[src/rtl/move_sequencer.sv]
// rtl/move_sequencer.sv - two-axis move sequencer: direction settle, joint trigger, joint completion
module move_sequencer #(
  parameter int PULSE_NUM_BITS   = 8,
  parameter int PULSE_WIDTH_BITS = 8,
  parameter int SETTLE_TICKS     = 4
) (
  input  logic                        clk,
  input  logic                        reset,
  input  logic                        clk_en,
  input  logic                        cmd_valid,
  output logic                        cmd_ready,
  input  logic [PULSE_NUM_BITS-1:0]   cmd_x_num,
  input  logic [PULSE_NUM_BITS-1:0]   cmd_y_num,
  input  logic                        cmd_x_dir,
  input  logic                        cmd_y_dir,
  input  logic [PULSE_WIDTH_BITS-1:0] cmd_width,
  output logic [PULSE_NUM_BITS-1:0]   x_pulse_num,
  output logic [PULSE_NUM_BITS-1:0]   y_pulse_num,
  output logic [PULSE_WIDTH_BITS-1:0] x_pulse_width,
  output logic [PULSE_WIDTH_BITS-1:0] y_pulse_width,
  output logic                        x_trigger,
  output logic                        y_trigger,
  input  logic                        x_rdy,
  input  logic                        y_rdy,
  input  logic                        x_done,
  input  logic                        y_done,
  output logic                        x_dir,
  output logic                        y_dir,
  output logic                        busy,
  output logic                        move_done
);

  localparam int CNT_BITS = (SETTLE_TICKS > 1) ? $clog2(SETTLE_TICKS) : 1;
  localparam logic [CNT_BITS-1:0] SETTLE_LAST = CNT_BITS'(SETTLE_TICKS - 1);

  typedef enum logic [2:0] {
    IDLE,
    SETTLE,
    TRIGGER,
    GUARD,
    RUN,
    DONE
  } state_t;

  state_t              state;
  logic [CNT_BITS-1:0] settle_cnt;
  logic                x_seen;
  logic                y_seen;
  logic                both_rdy;
  logic                dir_change;

  assign both_rdy   = x_rdy & y_rdy;
  assign dir_change = (cmd_x_dir != x_dir) || (cmd_y_dir != y_dir);

  assign cmd_ready = (state == IDLE);
  assign busy      = (state != IDLE);
  assign move_done = (state == DONE);
  // Both triggers share one condition so the axes always launch on the same tick.
  assign x_trigger = (state == TRIGGER) & both_rdy;
  assign y_trigger = (state == TRIGGER) & both_rdy;

  always_ff @(posedge clk) begin
    if (reset) begin
      state         <= IDLE;
      settle_cnt    <= '0;
      x_seen        <= 1'b0;
      y_seen        <= 1'b0;
      x_dir         <= 1'b0;
      y_dir         <= 1'b0;
      x_pulse_num   <= '0;
      y_pulse_num   <= '0;
      x_pulse_width <= '0;
      y_pulse_width <= '0;
    end else if (clk_en) begin
      case (state)
        IDLE: begin
          if (cmd_valid) begin
            x_pulse_num   <= cmd_x_num;
            y_pulse_num   <= cmd_y_num;
            x_pulse_width <= cmd_width;
            y_pulse_width <= cmd_width;
            if (dir_change) begin
              x_dir      <= cmd_x_dir;
              y_dir      <= cmd_y_dir;
              settle_cnt <= '0;
              state      <= SETTLE;
            end else begin
              state <= TRIGGER;
            end
          end
        end
        SETTLE: begin
          settle_cnt <= settle_cnt + CNT_BITS'(1);
          if (settle_cnt == SETTLE_LAST) state <= TRIGGER;
        end
        TRIGGER: begin
          if (both_rdy) begin
            x_seen <= 1'b0;
            y_seen <= 1'b0;
            state  <= GUARD;
          end
        end
        // Done levels left over from the previous move are still visible here.
        GUARD: state <= RUN;
        RUN: begin
          x_seen <= x_seen | x_done;
          y_seen <= y_seen | y_done;
          if ((x_seen | x_done) && (y_seen | y_done)) state <= DONE;
        end
        DONE:    state <= IDLE;
        default: state <= IDLE;
      endcase
    end
  end

endmodule
[config.mk]
export PLATFORM = asap7
export DESIGN_NAME = move_sequencer
export DESIGN_NICKNAME = d
export VERILOG_FILES = /design/src/rtl/move_sequencer.sv
export SDC_FILE = /design/constraint.sdc
export NUM_CORES = 1
export LEC_CHECK = 0
export BUFFER_PORTS_ARGS = -buffer_cell BUFx4_ASAP7_75t_R
export CAP_MARGIN = 40
export CORE_MARGIN = 1.5
export CORE_UTILIZATION = 53
export CORNER = BC
export CTS_BUF_LIST = BUFx16f_ASAP7_75t_R
export CTS_CLUSTER_SIZE = 16
export DETAILED_ROUTE_END_ITERATION = 6
export PLACE_DENSITY = 0.86
export SLEW_MARGIN = 20
export SYNTH_ARGS = -nofsm -noshare
export SYNTH_HDL_FRONTEND = slang
export SYNTH_SLANG_ARGS = --single-unit
[constraint.sdc]
# times in ps, capacitances in fF
create_clock -name clk -period 294 [get_ports clk]
set_input_delay 29.4 -clock clk [delete_from_list [all_inputs] [get_ports clk]]
set_output_delay 29.4 -clock clk [all_outputs]
set_load 1 [all_outputs]
[asap7_excerpts/config.mk]
# From asap7/config.mk (excerpt)
# The design's config.mk overrides what is set with ?=.
export DONT_USE_CELLS          = *x1p*_ASAP7* *xp*_ASAP7*
export DONT_USE_CELLS          += SDF* ICG*
export IO_PLACER_H             ?= M4
export IO_PLACER_V             ?= M5
export PLACE_DENSITY ?= 0.60
export MIN_ROUTING_LAYER       ?= M2
export MIN_CLK_ROUTING_LAYER   ?= M4
export MAX_ROUTING_LAYER       ?= M7
[asap7_excerpts/tech.lef]
# From asap7/lef/asap7_tech_1x_201209.lef (excerpt)
LAYER M1
  TYPE ROUTING ;
  DIRECTION VERTICAL ;
  PITCH 0.036 ;
  WIDTH 0.018 ;
END M1
LAYER M2
  TYPE ROUTING ;
  DIRECTION HORIZONTAL ;
  WIDTH 0.018 ;
  PITCH 0.045 0.036 ;
END M2
LAYER M3
  TYPE ROUTING ;
  DIRECTION VERTICAL ;
  PITCH 0.036 ;
  WIDTH 0.018 ;
END M3
LAYER M4
  TYPE ROUTING ;
  DIRECTION HORIZONTAL ;
  PITCH 0.048 ;
  WIDTH 0.024 ;
END M4
LAYER M5
  TYPE ROUTING ;
  DIRECTION VERTICAL ;
  PITCH 0.048 ;
  WIDTH 0.024 ;
END M5
LAYER M6
  TYPE ROUTING ;
  DIRECTION HORIZONTAL ;
  PITCH 0.064 ;
  WIDTH 0.032 ;
END M6
LAYER M7
  TYPE ROUTING ;
  DIRECTION VERTICAL ;
  PITCH 0.064 ;
  WIDTH 0.032 ;
  TYPE ROUTING ;
  DIRECTION VERTICAL ;
END M7
# From asap7/lef/asap7sc7p5t_28_R_1x_220121a.lef (excerpt)
SITE asap7sc7p5t
  CLASS CORE ;
  SIZE 0.054 BY 0.270 ;
END asap7sc7p5t
[asap7_excerpts/setRC.tcl]
# From asap7/setRC.tcl (excerpt)
# Resistance in kohm and capacitance in fF, per um of wire. Final timing uses extracted values instead.
set_layer_rc -layer M2 -resistance 4.62311E-02 -capacitance 1.84542E-01
set_layer_rc -layer M3 -resistance 3.63251E-02 -capacitance 1.53955E-01
set_layer_rc -layer M4 -resistance 2.03083E-02 -capacitance 1.89434E-01
set_layer_rc -layer M5 -resistance 1.93005E-02 -capacitance 1.71593E-01
set_layer_rc -layer M6 -resistance 1.18619E-02 -capacitance 1.76146E-01
set_layer_rc -layer M7 -resistance 1.25311E-02 -capacitance 1.47030E-01
set_wire_rc -signal -resistance 3.23151E-02 -capacitance 1.73323E-01
set_wire_rc -clock -resistance 5.13971E-02 -capacitance 1.44549E-01
[asap7_excerpts/cells.lib]
/* Parts of the Liberty data used for synthesis and timing (excerpt, values as in the source). It
   holds, for a selection of cell families, the type with the most total area after synthesis of run
   1. It also covers part of the worst setup path after synthesis of run 1. Some of that path's arcs
   have their delay table, in full. Of an arc's conditions, only those that set its delay on the
   path are kept. All files have the units and conditions of the first. Other cells, attributes and
   tables are omitted. */
/* asap7/lib/NLDM/asap7sc7p5t_INVBUF_RVT_FF_nldm_220122.lib.gz */
library (asap7sc7p5t_INVBUF_RVT_FF_nldm_211120) {
  delay_model : table_lookup;
  capacitive_load_unit (1,ff);
  leakage_power_unit : "1pW";
  time_unit : "1ps";
  voltage_unit : "1V";
  nom_temperature : 0;
  nom_voltage : 0.77;
  operating_conditions (PVT_0P77V_0C) {
    process : 1;
    temperature : 0;
    voltage : 0.77;
  }
  lu_table_template (delay_template_7x7_x1) {
    variable_1 : input_net_transition;
    variable_2 : total_output_net_capacitance;
  }
  cell (BUFx2_ASAP7_75t_R) {
    area : 0.0729;
    leakage_power () {
      value : 86.9786;
    }
    pin (Y) {
      direction : output;
      function : "A";
    }
    pin (A) {
      direction : input;
      capacitance : 0.577042;
      rise_capacitance : 0.577042;
      fall_capacitance : 0.576706;
    }
  }
  cell (BUFx6f_ASAP7_75t_R) {
    area : 0.1458;
    pin (Y) {
      direction : output;
      function : "A";
      timing () {
        related_pin : "A";
        timing_sense : positive_unate;
        timing_type : combinational;
        cell_fall (delay_template_7x7_x1) {
          index_1 ("5, 10, 20, 40, 80, 160, 320");
          index_2 ("2.88, 5.76, 11.52, 23.04, 46.08, 92.16, 184.32");
          values ( \
            "11.6621, 13.293, 16.0337, 20.8956, 30.1405, 48.369, 84.7359", \
            "13.3651, 14.9841, 17.745, 22.5971, 31.841, 50.0699, 86.4332", \
            "16.4406, 18.0847, 20.795, 25.6444, 34.9128, 53.1437, 89.5148", \
            "20.8547, 22.59, 25.426, 30.38, 39.6808, 57.9089, 94.2168", \
            "27.0463, 28.9333, 31.9833, 37.1106, 46.4456, 64.7215, 101.006", \
            "35.7222, 37.8226, 41.1084, 46.4533, 55.8543, 74.0139, 110.301", \
            "48.2373, 50.5824, 54.2681, 60.1279, 69.7688, 87.9994, 124.265" \
          );
        }
      }
    }
    pin (A) {
      direction : input;
      capacitance : 1.33316;
      rise_capacitance : 1.33316;
      fall_capacitance : 1.32962;
    }
  }
  cell (INVx1_ASAP7_75t_R) {
    area : 0.04374;
    leakage_power () {
      value : 32.6162;
    }
    pin (Y) {
      direction : output;
      function : "!A";
    }
    pin (A) {
      direction : input;
      capacitance : 0.683716;
      rise_capacitance : 0.683678;
      fall_capacitance : 0.683716;
    }
  }
}
/* asap7/lib/NLDM/asap7sc7p5t_OA_RVT_FF_nldm_211120.lib.gz */
library (asap7sc7p5t_OA_RVT_FF_nldm_211120) {
  lu_table_template (delay_template_7x7_x1) {
    variable_1 : input_net_transition;
    variable_2 : total_output_net_capacitance;
  }
  cell (OA211x2_ASAP7_75t_R) {
    area : 0.11664;
    leakage_power () {
      value : 109.87;
    }
    pin (Y) {
      direction : output;
      function : "(A1 * B * C) + (A2 * B * C)";
      timing () {
        related_pin : "B";
        timing_sense : positive_unate;
        timing_type : combinational;
        when : "(A1 * A2 * C)";
        cell_fall (delay_template_7x7_x1) {
          index_1 ("5, 10, 20, 40, 80, 160, 320");
          index_2 ("1.44, 2.88, 5.76, 11.52, 23.04, 46.08, 92.16");
          values ( \
            "25.5709, 28.4498, 33.0229, 40.6906, 54.6497, 81.6411, 135.344", \
            "27.1545, 30.0301, 34.6137, 42.2793, 56.2518, 83.2508, 136.919", \
            "30.2822, 33.1619, 37.7473, 45.4664, 59.4371, 86.4662, 140.152", \
            "37.2423, 40.0897, 44.6696, 52.339, 66.1468, 93.1346, 146.809", \
            "48.6831, 51.7503, 56.5542, 64.3494, 78.3568, 105.297, 158.872", \
            "65.2794, 68.6959, 73.9071, 82.1731, 96.3258, 123.216, 176.919", \
            "90.0987, 93.9446, 99.7867, 108.586, 123.282, 150.49, 204.032" \
          );
        }
      }
    }
    pin (A1) {
      direction : input;
      capacitance : 0.541166;
      rise_capacitance : 0.536639;
      fall_capacitance : 0.541166;
    }
    pin (A2) {
      direction : input;
      capacitance : 0.570419;
      rise_capacitance : 0.570067;
      fall_capacitance : 0.570419;
    }
    pin (B) {
      direction : input;
      capacitance : 0.437017;
      rise_capacitance : 0.437017;
      fall_capacitance : 0.430291;
    }
    pin (C) {
      direction : input;
      capacitance : 0.447261;
      rise_capacitance : 0.447261;
      fall_capacitance : 0.439142;
    }
  }
}
/* asap7/lib/NLDM/asap7sc7p5t_SIMPLE_RVT_FF_nldm_211120.lib.gz */
library (asap7sc7p5t_SIMPLE_RVT_FF_nldm_250407) {
  lu_table_template (delay_template_7x7) {
    variable_1 : input_net_transition;
    variable_2 : total_output_net_capacitance;
  }
  cell (NAND2x2_ASAP7_75t_R) {
    area : 0.1458;
    pin (Y) {
      direction : output;
      function : "(!A) + (!B)";
      timing () {
        related_pin : "B";
        timing_sense : negative_unate;
        timing_type : combinational;
        cell_fall (delay_template_7x7) {
          index_1 ("5, 10, 20, 40, 80, 160, 320");
          index_2 ("1.44, 2.88, 5.76, 11.52, 23.04, 46.08, 92.16");
          values ( \
            "5.19586, 6.74077, 9.7204, 15.5943, 27.2733, 50.5912, 97.2108", \
            "6.33679, 8.18775, 11.2237, 17.1119, 28.8092, 52.1383, 98.758", \
            "7.66387, 10.1078, 13.9841, 20.1783, 31.9038, 55.2383, 101.869", \
            "9.16517, 12.4305, 17.5801, 25.558, 38.0818, 61.4642, 108.167", \
            "10.6479, 14.888, 21.7986, 32.4248, 48.6971, 73.8867, 120.57", \
            "11.4928, 17.1735, 26.2761, 40.5253, 62.1803, 94.8745, 145.462", \
            "10.3385, 17.9382, 30.049, 48.7805, 77.8976, 121.511, 187.362" \
          );
        }
      }
    }
    pin (A) {
      direction : input;
      capacitance : 2.09909;
      rise_capacitance : 2.09909;
      fall_capacitance : 2.03619;
    }
    pin (B) {
      direction : input;
      capacitance : 2.22176;
      rise_capacitance : 2.21795;
      fall_capacitance : 2.22176;
    }
  }
  cell (OR2x2_ASAP7_75t_R) {
    area : 0.08748;
    cell_leakage_power : 106.799;
    leakage_power () {
      value : 106.799;
    }
    pin (Y) {
      direction : output;
      function : "(A) + (B)";
    }
    pin (A) {
      direction : input;
      capacitance : 0.574119;
      rise_capacitance : 0.561511;
      fall_capacitance : 0.574119;
    }
    pin (B) {
      direction : input;
      capacitance : 0.572042;
      rise_capacitance : 0.572042;
      fall_capacitance : 0.571471;
    }
  }
}
/* asap7/lib/NLDM/asap7sc7p5t_SEQ_RVT_FF_nldm_220123.lib */
library (asap7sc7p5t_SEQ_RVT_FF_nldm_220123) {
  cell (DFFHQNx1_ASAP7_75t_R) {
    area : 0.2916;
    leakage_power () {
      value : 150.698;
    }
    pin (QN) {
      direction : output;
      function : "IQN";
    }
    pin (CLK) {
      direction : input;
      capacitance : 0.52201;
      rise_capacitance : 0.517449;
      fall_capacitance : 0.52201;
    }
    pin (D) {
      direction : input;
      capacitance : 0.62135;
      rise_capacitance : 0.62135;
      fall_capacitance : 0.619256;
    }
    ff (IQN,IQNN) {
      clocked_on : "CLK";
      next_state : "!D";
    }
  }
}
**Use of the excerpt's cells after synthesis of run 1**

Cells by type:

| cell | count | area (sq um) |
|---|---|---|
| DFFHQNx1 | 33 | 9.623 |
| OA211x2 | 26 | 3.033 |
| OR2x2 | 24 | 2.100 |
| INVx1 | 34 | 1.487 |
| BUFx2 | 14 | 1.021 |
| BUFx6f | 4 | 0.583 |
| NAND2x2 | 2 | 0.292 |
| other types (24) | 49 | 5.584 |
| total | 186 | 23.722 |

**Slew, load and delay along the worst setup path after synthesis of run 1**

Ideal clock, no wire load.

- Path kind: register -> register
- Clock arrival at the launching flip-flop: 0.0 ps

Arcs:

| cell | pins | transitions | slew at the input (ps) | fanout | load capacitance (fF) | cell delay (ps) | output arrival (ps) |
|---|---|---|---|---|---|---|---|
| DFFHQNx1 | CLK -> QN | rise -> rise | 0.0 | 1 | 1.33 | 35.1 | 35.1 |
| BUFx6f | A -> Y | rise -> rise | 16.7 | 10 | 9.18 | 17.9 | 52.9 |
| AND4x2 | C -> Y | rise -> rise | 12.8 | 2 | 3.30 | 31.2 | 84.2 |
| NAND2x2 | B -> Y | rise -> fall | 17.8 | 8 | 6.09 | 13.7 | 97.9 |
| BUFx6f | A -> Y | fall -> fall | 18.8 | 10 | 5.71 | 17.7 | 115.6 |
| OR2x2 | B -> Y | fall -> fall | 8.6 | 1 | 0.43 | 15.6 | 131.1 |
| OA211x2 | B -> Y | fall -> fall | 5.5 | 1 | 0.62 | 24.1 | 155.2 |

- Arrival: 155.2 ps
- Required time: 283.9 ps
- Slack: 128.7 ps

==> results of run 1 <==
[cell type report]
class	count	area, µm²	share of cell area
clock buffer	5	1.60	0.0494
sequential	33	9.62	0.296
clock inverter	2	0.102	0.00314
tap	48	1.40	0.0431
multi-input combinational	98	10.8	0.332
inverter	36	1.60	0.0494
timing repair buffer	72	7.35	0.226
[worst min-delay path by stage]
stage | startpoint | to | slack (ps) | cells past startpoint
detailed placement | settle_cnt[1] | settle_cnt[1] | 40 | 1
global route | reset | settle_cnt[1] | 14 | 2
floorplan | reset | settle_cnt[1] | 26 | 1
finish | reset | settle_cnt[1] | 15 | 2
global placement | settle_cnt[1] | settle_cnt[1] | 39 | 1
CTS | reset | settle_cnt[1] | 15 | 2
[sequential cells by signal (all words and copies together) (netlist names)]
signal         flops
y_pulse_width      8
y_seen             1
x_dir              1
y_dir              1
y_pulse_num        8
x_seen             1
x_pulse_num        8
state              3
settle_cnt         2
[worst max-delay path: cells and delay by family (launching register included)]
family | cells | cell delay [ps]
AO/OA/AOI/OAI | 1 | 25
flip-flops | 1 | 63
AND/OR/NAND/NOR | 3 | 96
[per-layer routing]
metal | share of wire | track usage | up-vias | wire [µm]
M6 | 0 | 0 | 0 | 0
M4 | 0.14 | 0.0553 | 36 | 69
M7 | 0 | 0 | - | 0
M1 | - | - | 718 | -
M3 | 0.44 | 0.119 | 103 | 219
M2 | 0.36 | 0.127 | 862 | 182
M5 | 0.058 | 0.0299 | 0 | 29
[stage by stage]
stage	std cells	hold WS, ps	util	power [mW]	setup WS, ps
6_report	294	14.8	0.754	0.577	96.0
5_1_grt	294	13.7	0.754	0.593	90.6
4_1_cts	294	14.6	0.754	0.581	99.4
3_5_place_dp	287	40.0	0.714	0.355	95.7
3_3_place_gp	287	39.0	0.714	0.354	97.5
2_1_floorplan	186	26.1	-	0.305	129
[cells by family (layout without fill, tap and decap cells)]
kind of cell	Yosys count	after routing	share of synthesized area
compound gates	42	42	0.210
xor+xnor	2	2	0.0135
flops	33	33	0.406
buf+inv	55	115	0.140
simple gates	54	54	0.230
[power by group]
| part | switching, mW | total, mW | internal, mW | leakage [nW] |
|---|---|---|---|---|
| logic | 0.0550 | 0.143 | 0.0879 | 15.8 |
| registers | 0.0105 | 0.207 | 0.197 | 5.37 |
| clock network | 0.0706 | 0.227 | 0.156 | 1.68 |
| total | 0.136 | 0.577 | 0.441 | 22.9 |
[layout by cell type, fill, tap and decap left out, types with 2 or more instances in the layout]
| cell | synthesis | layout |
|---|---|---|
| BUFx16f | 0 | 5 |
| NOR2x1 | 2 | 2 |
| BUFx4 | 0 | 72 |
| INVx2 | 2 | 3 |
| OR2x4 | 4 | 4 |
| NAND2x2 | 2 | 2 |
| INVx1 | 34 | 35 |
| AND4x2 | 3 | 3 |
| AND2x2 | 6 | 6 |
| AO21x1 | 4 | 4 |
| OR4x1 | 3 | 3 |
| AOI221x1 | 2 | 2 |
| OAI22x1 | 2 | 2 |
| DFFHQNx1 | 33 | 33 |
| NAND2x1 | 2 | 2 |
| OA21x2 | 4 | 4 |
| OA211x2 | 26 | 26 |
| OAI21x1 | 2 | 2 |
| OR2x2 | 24 | 24 |
| XOR2x2 | 2 | 2 |
==> impl_results.md, run 1 <==
- Status: completed
- Part of the cycle the worst path needs: 0.674
- # H-tree levels: 2
- CORE AREA: approximately 43 µm²
- Slew Limit Fails: 0
- Slew headroom: 0.626
- Area delta synth->final: 36.8%
- Mapped cell area: 23.7 µm²
- Final Hold Vio Count: 0
- Crit end category: flip-flop
- Area leader, netlist: DFFHQNx1
- CP max FO: 26
- Worst-Margin Slew: 120 ps
- Die Ht: 9.69 µm
- Register area share after synthesis: 0.406
- Register bit total from synthesis: 33
- Syn nets: 220
- CTS hold repair buffers: 0
- CP Launch Type: flip-flop
- Cells on worst reg2reg path: 4
- Post-route DRC: 0
- Starting density of the core: 0.551
- Worst Setup SP: state[1]
- Fraction of layout cells with a size suffix above 1: 0.630
- CTS tree: built
- Number of fill cells: between 200 and 250
- Synth top area share: 0.406
- R2R setup slack: approximately 96 ps
- Fmax: just over 5000 MHz
- Max stage delay cell, worst path: DFFHQNx1
- Vias/cell: between 5 and 6
- Post-synth top cells: INVx1 (34), DFFHQNx1 (33), OA211x2 (26)
- Reg clk slew, reported paths: ~7.2 ps
- Full die area: around 94 µm²
- Final Cell Area: between 30 and 40 µm²
- Port Buffers: ~70
- Top_reg_cell synth: DFFHQNx1
- Unrepaired setup endpoints after global routing: no
- Top-count cell post-synth: INVx1
- DR vias: 1719
- GRT Total Usage: 0.0668
- Ys async rst share: 0
- Pleak: between 20 and 25 nW
- Synth unique cells: 31
- WL final: ~500 µm
- First-pass GRT wire length: ~820 µm
- Root Buffer: BUFx16f
- CP max stage delay: approximately 63 ps
- Worst-Skew Late Latency: approximately 31 ps
- Synth Instances: 186
- # diodes: 0
- CP Capture Point: y_pulse_width[7]
- Initial DRC Count: 29
- Reg2reg start: state[1]
- CP Cell Sequence: AND4x2, NAND2x2, OR2x4, OA211x2
- DP Area: between 30 and 40 µm²
- Final setup skew: ~1.5 ps
- Final setup vio count: 0
- Pre-antenna DRT Iters: 4
- CP required: ~320 ps
- Pwr per Cell Area: 17800 nW/µm²
- Vias in the first global route: ~1700
- Setup TNS: 0 ps
- Max-cap violation count: 0
- Die extent in x: 9.69 µm
- Num rows: 24
- Nets@finish: 280
- Hold Path Class: input pin to flip-flop
- Largest cells by area after synthesis: DFFHQNx1 (41%), OA211x2 (13%), OR2x2 (8.9%)
- Deepest clock path buffer count: 2
- Arr. time, crit path: ~220 ps
- Post-CTS setup buffers: 0
- CTS sink count: 33
- Largest net degree at the start of global routing: 31
- Peak supply drop: roughly 4.2 mV
- Cts repair resizes: 0
- Period minus WS final: 198 ps
- Crit path kind: flip-flop to flip-flop
- Synth warn: 1
- Final ANT Viol Nets: 0
- GRT overflow: 0
- IO Count: between 70 and 80
- Num CTS Buffers: 5
- WL/cell: 1.70 µm
- Syn Area/Cell: around 0.13 µm²
- RR Endpoint: y_pulse_width[7]
- Gpl congestion: between 0.5 and 0.6
- Hpwl dp: between 300 and 400 µm
Power figures use the tool's default switching activity.
==> run 2, diff against run 1 <==
- CORE_UTILIZATION: 53 -> 45
- PLACE_DENSITY: 0.86 -> 0.78
- clock period: 294 -> 160 ps (I/O delays scaled with it)
==> impl_results.md, run 2 (same netlist as run 1, synthesis figures left out) <==
- Status: complete, but fails checks
- Violated checks: negative setup slack
- # H-tree levels: 2 (unchanged)
- Pleak: 26.8 nW (+17%)
- CP max FO: 5 (-81%)
- CTS hold repair buffers: 0 (unchanged)
- Hpwl dp: 420 µm (+7.3%)
- Most common cell after layout, fill and taps aside: BUFx4
- Biggest regs: x_pulse_num: 8 flops, y_pulse_num: 8 flops, y_pulse_width: 8 flops
- WL/cell: 1.62 µm (-4.9%)
- CP Launch Type: flip-flop
- Worst setup margin: -1.12 ps (-97.1 ps)
- Final setup vio count: 2 (+2)
- Register share of total power: 0.319 (-0.040)
- Number of fill cells: 258 (+19%)
- DP Area: 32.8 µm² (+6.7%)
- Pre-antenna DRT Iters: 4 (unchanged)
- Hold Path Class: input pin to flip-flop
- Full die area: 105 µm² (+12%)
- Port Buffers: 72 (unchanged)
- Highest routed layer: M5
- Largest net degree at the start of global routing: 20 (-35%)
- Reg clk slew, reported paths: 7 ps (about the same)
- Hold Path Stages: 2 (unchanged)
- Gpl congestion: 0.515 (-1.6%)
- Final Cell Area: 35.5 µm² (+9.4%)
- Commonest cells after routing, fill and taps aside: BUFx4 (68), INVx1 (34), DFFHQNx1 (33), OA211x2 (26), OR2x2 (24)
- WL final: 519 µm (+3.8%)
- First-pass GRT wire length: 851 µm (+4.4%)
- Max-cap violation count: 0 (unchanged)
- Nets@finish: 302 (+7.9%)
- Pwr per Cell Area: 32900 nW/µm² (+85%)
- Arr. time, crit path: 145 ps (-78 ps)
- Routed wl M3: 225 µm (+2.7%)
- CTS sink count: 33 (unchanged)
- Crit end category: primary output
- Setup TNS: -1.87 ps (-1.87 ps)
- Worst-Margin Slew: 30.9 ps (-88.7 ps)
- Final ANT Viol Nets: 0 (unchanged)
- Part of the cycle the worst path needs: 1.01
- Slew Limit Fails: 0 (unchanged)
- Non-Filler Instances: 321 (+9.2%)
- Die Ht: 10.3 µm (+5.9%)
- CP Cell Sequence: BUFx6f, INVx4, BUFx6f, AND3x1, BUFx4f
- CP max stage delay: 43 ps (-21 ps)
- Area delta synth->final: 49.7%
- Num rows: 26 (+8.3%)
- Starting density of the core: 0.467 (-0.0842)
- Sw power: 269 µW (+98%)
- # diodes: 0 (unchanged)
- M2 WL: 196 µm (+7.7%)
- Initial DRC Count: 13 (-55%)
- CP required: 144 ps (-175 ps)
- Wire length on M4: 69 µm (unchanged)
- CTS tree: built
- Fmax: roughly 6200 MHz
- Slew headroom: 0.903 (+0.277)
- Root Buffer: BUFx16f
- Post-route DRC: 0 (unchanged)
- Combinational power share: 0.270 (+0.022)
- GRT overflow: 0 (unchanged)
- Peak supply drop: 10.4 mV (+150%)
- Crit path kind: flip-flop to primary output
- Vias in the first global route: 1792 (+4.6%)
- Sw Share: 0.230 (-0.00531)
- Vias/cell: 5.81 (-0.63%)
- Fraction of layout cells with a size suffix above 1: 0.665 (+0.0353)
- Die extent in x: 10.3 µm (+5.9%)
- Max stage delay cell, worst path: DFFHQNx1
- Final setup skew: 1.97 ps (+0.448 ps)
- CORE AREA: 50.8 µm² (+18%)
- Unrepaired setup endpoints after global routing: yes
- Internal power: 899 µW (+100%)
- Deepest clock path buffer count: 2 (unchanged)
- Clock share of power: 0.410 (+0.017)
- Worst-Skew Late Latency: 31 ps (about the same)
- Most used cell, CP: BUFx6f
- GRT Total Usage: 0.0614 (-0.00533)
- Final Hold Vio Count: 0 (unchanged)
- DR vias: 1865 (+8.5%)
- Period minus WS final: 161 ps
- Cells on worst reg2reg path: 6 (+2)
- Cells after DPL: 309 (+7.7%)
- Worst Hold Slack: 3.25 ps (-11.5 ps)
- Num CTS Buffers: 5 (unchanged)
- IO Count: 73 (unchanged)
run 2: cell count changes in the layout (fill, tap and decap cells not counted), sizes merged:
cell	change
BUF	+23
run 2: metal layers:
| metal | global-route usage | vias up |
|---|---|---|
| M1 | - | 763 |
| M2 | 0.125 | 925 |
| M3 | 0.109 | 138 |
| M4 | 0.0439 | 39 |
| M5 | 0.0246 | 0 |
| M6 | 0 | 0 |
| M7 | 0 | - |
run 2: critical path: cells and delay by family, from the launching register on:
family / cells / cell delay (ps)
buffers and inverters: 4 / 51
AND/OR/NAND/NOR: 1 / 18
flip-flops: 1 / 43
run 2: power groups by stage:
stage,logic (mW),registers [mW],clock network (mW)
floorplan,0.183,0.378,0
global placement,0.306,0.379,0
detailed placement,0.307,0.380,0
CTS,0.314,0.373,0.483
global route,0.330,0.374,0.493
finish,0.315,0.373,0.480
run 2: final timing paths:
path / from / end / slack (ps)
setup reg to reg: state[0] / state[2] / -0.8
hold / removal: reset / state[1] / 3
setup / recovery: state[2] / move_done / -1
hold reg to reg: settle_cnt[1] / settle_cnt[1] / 40
run 2: per-stage QoR:
step / power (mW) / worst slack (ps) / util
global route: 1.20 / -4.70 / 0.699
detailed placement: 0.687 / -4.04 / 0.646
finish: 1.17 / -1.12 / 0.699
floorplan: 0.561 / -3.84 / -
global placement: 0.685 / -2.22 / 0.646
CTS: 1.17 / -0.666 / 0.694
run 2: layout make-up:
cell class,count,area [µm²],area share
inverters,36,1.69,0.0476
clock buffers,6,1.92,0.0542
well taps,52,1.52,0.0427
flip-flops and latches,33,9.62,0.271
clock inverters,2,0.0875,0.00246
repair buffers,94,9.89,0.278
multi-input cells,98,10.8,0.303
run 2: repair_timing:
item / in CTS / in global routing
endpoints found under the hold margin: 0 / 0
setup buffers: 3 / 0
setup endpoints to repair: 5 / 16
pin swaps: 2 / 4
gates resized for setup: 7 / 8
gates cloned: 0 / 1
==> run 3, diff against run 2 <==
- SKIP_LAST_GASP: default -> 1
==> impl_results.md, run 3 (same netlist as run 1, synthesis figures left out) <==
- CP Cell Sequence: BUFx6f, INVx4, BUFx6f, AND3x1, BUFx4f
- Commonest cells after routing, fill and taps aside: BUFx4 (68), INVx1 (34), DFFHQNx1 (33), OA211x2 (26), OR2x2 (24)
- Period minus WS final: 161 ps (-0.156 ps)
- Slew headroom: 0.903 (about the same)
- Fmax: 6210 MHz (about the same)
- Hold Path Class: input pin to flip-flop
- Worst-Skew Late Latency: 31 ps (about the same)
- Crit path kind: flip-flop to primary output
- Most used cell, CP: BUFx6f
- CP bufs+invs: 4 (unchanged)
- WL final: 519 µm (unchanged)
- R2R setup slack: -0.8 ps (about the same)
- Status: complete, but fails checks
- CP required: 144 ps (about the same)
- IO Count: 73 (unchanged)
- # H-tree levels: 2 (unchanged)
- GRT Total Usage: 0.0614 (unchanged)
- Vias in the first global route: 1792 (unchanged)
- WL/cell: 1.62 µm (unchanged)
- GRT overflow: 0 (unchanged)
- Pre-antenna DRT Iters: 4 (unchanged)
- Num CTS Buffers: 5 (unchanged)
- Final ANT Viol Nets: 0 (unchanged)
- CP top delay family: buffers and inverters
- Port Buffers: 72 (unchanged)
- Num rows: 26 (unchanged)
- CTS sink count: 33 (unchanged)
- Final Hold Vio Count: 0 (unchanged)
- Die Ht: 10.3 µm (unchanged)
- Worst-Margin Slew: 31.1 ps (+0.138 ps)
- Initial DRC Count: 20 (+7)
- Pleak: 26.7 nW (-0.26%)
- Vias/cell: 5.69 (-2.1%)
- Hpwl dp: 420 µm (unchanged)
- Peak supply drop: 10.4 mV (about the same)
- Final setup vio count: 3 (+1)
- Root Buffer: BUFx16f
- Fraction of layout cells with a size suffix above 1: 0.665 (unchanged)
- Largest net degree at the start of global routing: 20 (unchanged)
- Part of the cycle the worst path needs: 1.01 (about the same)
- # diodes: 0 (unchanged)
- DR vias: 1825 (-2.1%)
- Starting density of the core: 0.467 (unchanged)
- Unrepaired setup endpoints after global routing: yes
- Setup slack at placement: -4.04 ps (unchanged)
- Max stage delay cell, worst path: DFFHQNx1
- First-pass GRT wire length: 851 µm (unchanged)
- CORE AREA: 50.8 µm² (unchanged)
- Arr. time, crit path: 145 ps (about the same)
- Final setup skew: 1.98 ps (+0.0121 ps)
- CTS tree: built
- Slew Limit Fails: 0 (unchanged)
- Crit end category: primary output
- Full die area: 105 µm² (unchanged)
- PnR Total Power: 1.17 mW (about the same)
- Gpl congestion: 0.515 (unchanged)
- Biggest regs: x_pulse_num: 8 flops, y_pulse_num: 8 flops, y_pulse_width: 8 flops
- Deepest clock path buffer count: 2 (unchanged)
- CP Launch Type: flip-flop
- Violated checks: negative setup slack
- Pwr per Cell Area: 32900 nW/µm² (about the same)
- Max-cap violation count: 0 (unchanged)
- CP max stage delay: 42 ps (about the same)
- CP max FO: 5 (unchanged)
- Area delta synth->final: 49.5%
- Most common cell after layout, fill and taps aside: BUFx4
- Reg clk slew, reported paths: 8 ps (about the same)
- Post-route DRC: 0 (unchanged)
- Die extent in x: 10.3 µm (unchanged)
- Worst setup margin: -0.965 ps (+0.156 ps)
- Nets@finish: 302 (unchanged)
[run 3: final cells by class]
cell class	instances	area, µm²
Fill cell	260	15.3
Multi-Input combinational cell	98	10.8
Timing Repair Buffer	94	9.84
Sequential cell	33	9.62
Clock buffer	6	1.92
Inverter	36	1.69
Tap cell	52	1.52
Clock inverter	2	0.0875
[run 3: power by group]
part,internal (mW),switching (mW)
Combinational,0.194,0.120
Clock,0.343,0.137
Sequential,0.362,0.0117
Total,0.898,0.269
[run 3: final timing paths]
kind	end	startpoint	cells after the start
setup / recovery	move_done	state[0]	5
hold / removal	settle_cnt[1]	reset	2
setup reg to reg	state[2]	state[0]	6
hold reg to reg	settle_cnt[1]	settle_cnt[1]	1
[run 3: metal layers]
| metal | vias up | wire length [µm] | global-route usage |
|---|---|---|---|
| M2 | 893 | 200 | 0.125 |
| M4 | 39 | 66 | 0.0439 |
| M7 | - | 0 | 0 |
| M1 | 763 | - | - |
| M3 | 130 | 223 | 0.109 |
| M5 | 0 | 29 | 0.0246 |
| M6 | 0 | 0 | 0 |
[run 3: per-stage QoR]
step / hold slack, ps / instances / instance area, µm² / utilization / setup TNS, ps
5_1_grt: 3.02 / 321 / 35.5 / 0.698 / -39.8
3_3_place_gp: 34.0 / 309 / 32.8 / 0.646 / -3.34
2_1_floorplan: 12.7 / 186 / 23.7 / - / -76.9
4_1_cts: 2.79 / 320 / 35.3 / 0.694 / -1.20
3_5_place_dp: 34.5 / 309 / 32.8 / 0.646 / -6.80
6_report: 3.75 / 321 / 35.5 / 0.698 / -2.23
[run 3: what timing repair did]
action,4_1_cts,5_1_grt
setup buffers,3,0
gates cloned,0,1
pin swaps,2,3
resized for setup,7,6
hold buffers,0,0
setup endpoints to repair,5,16
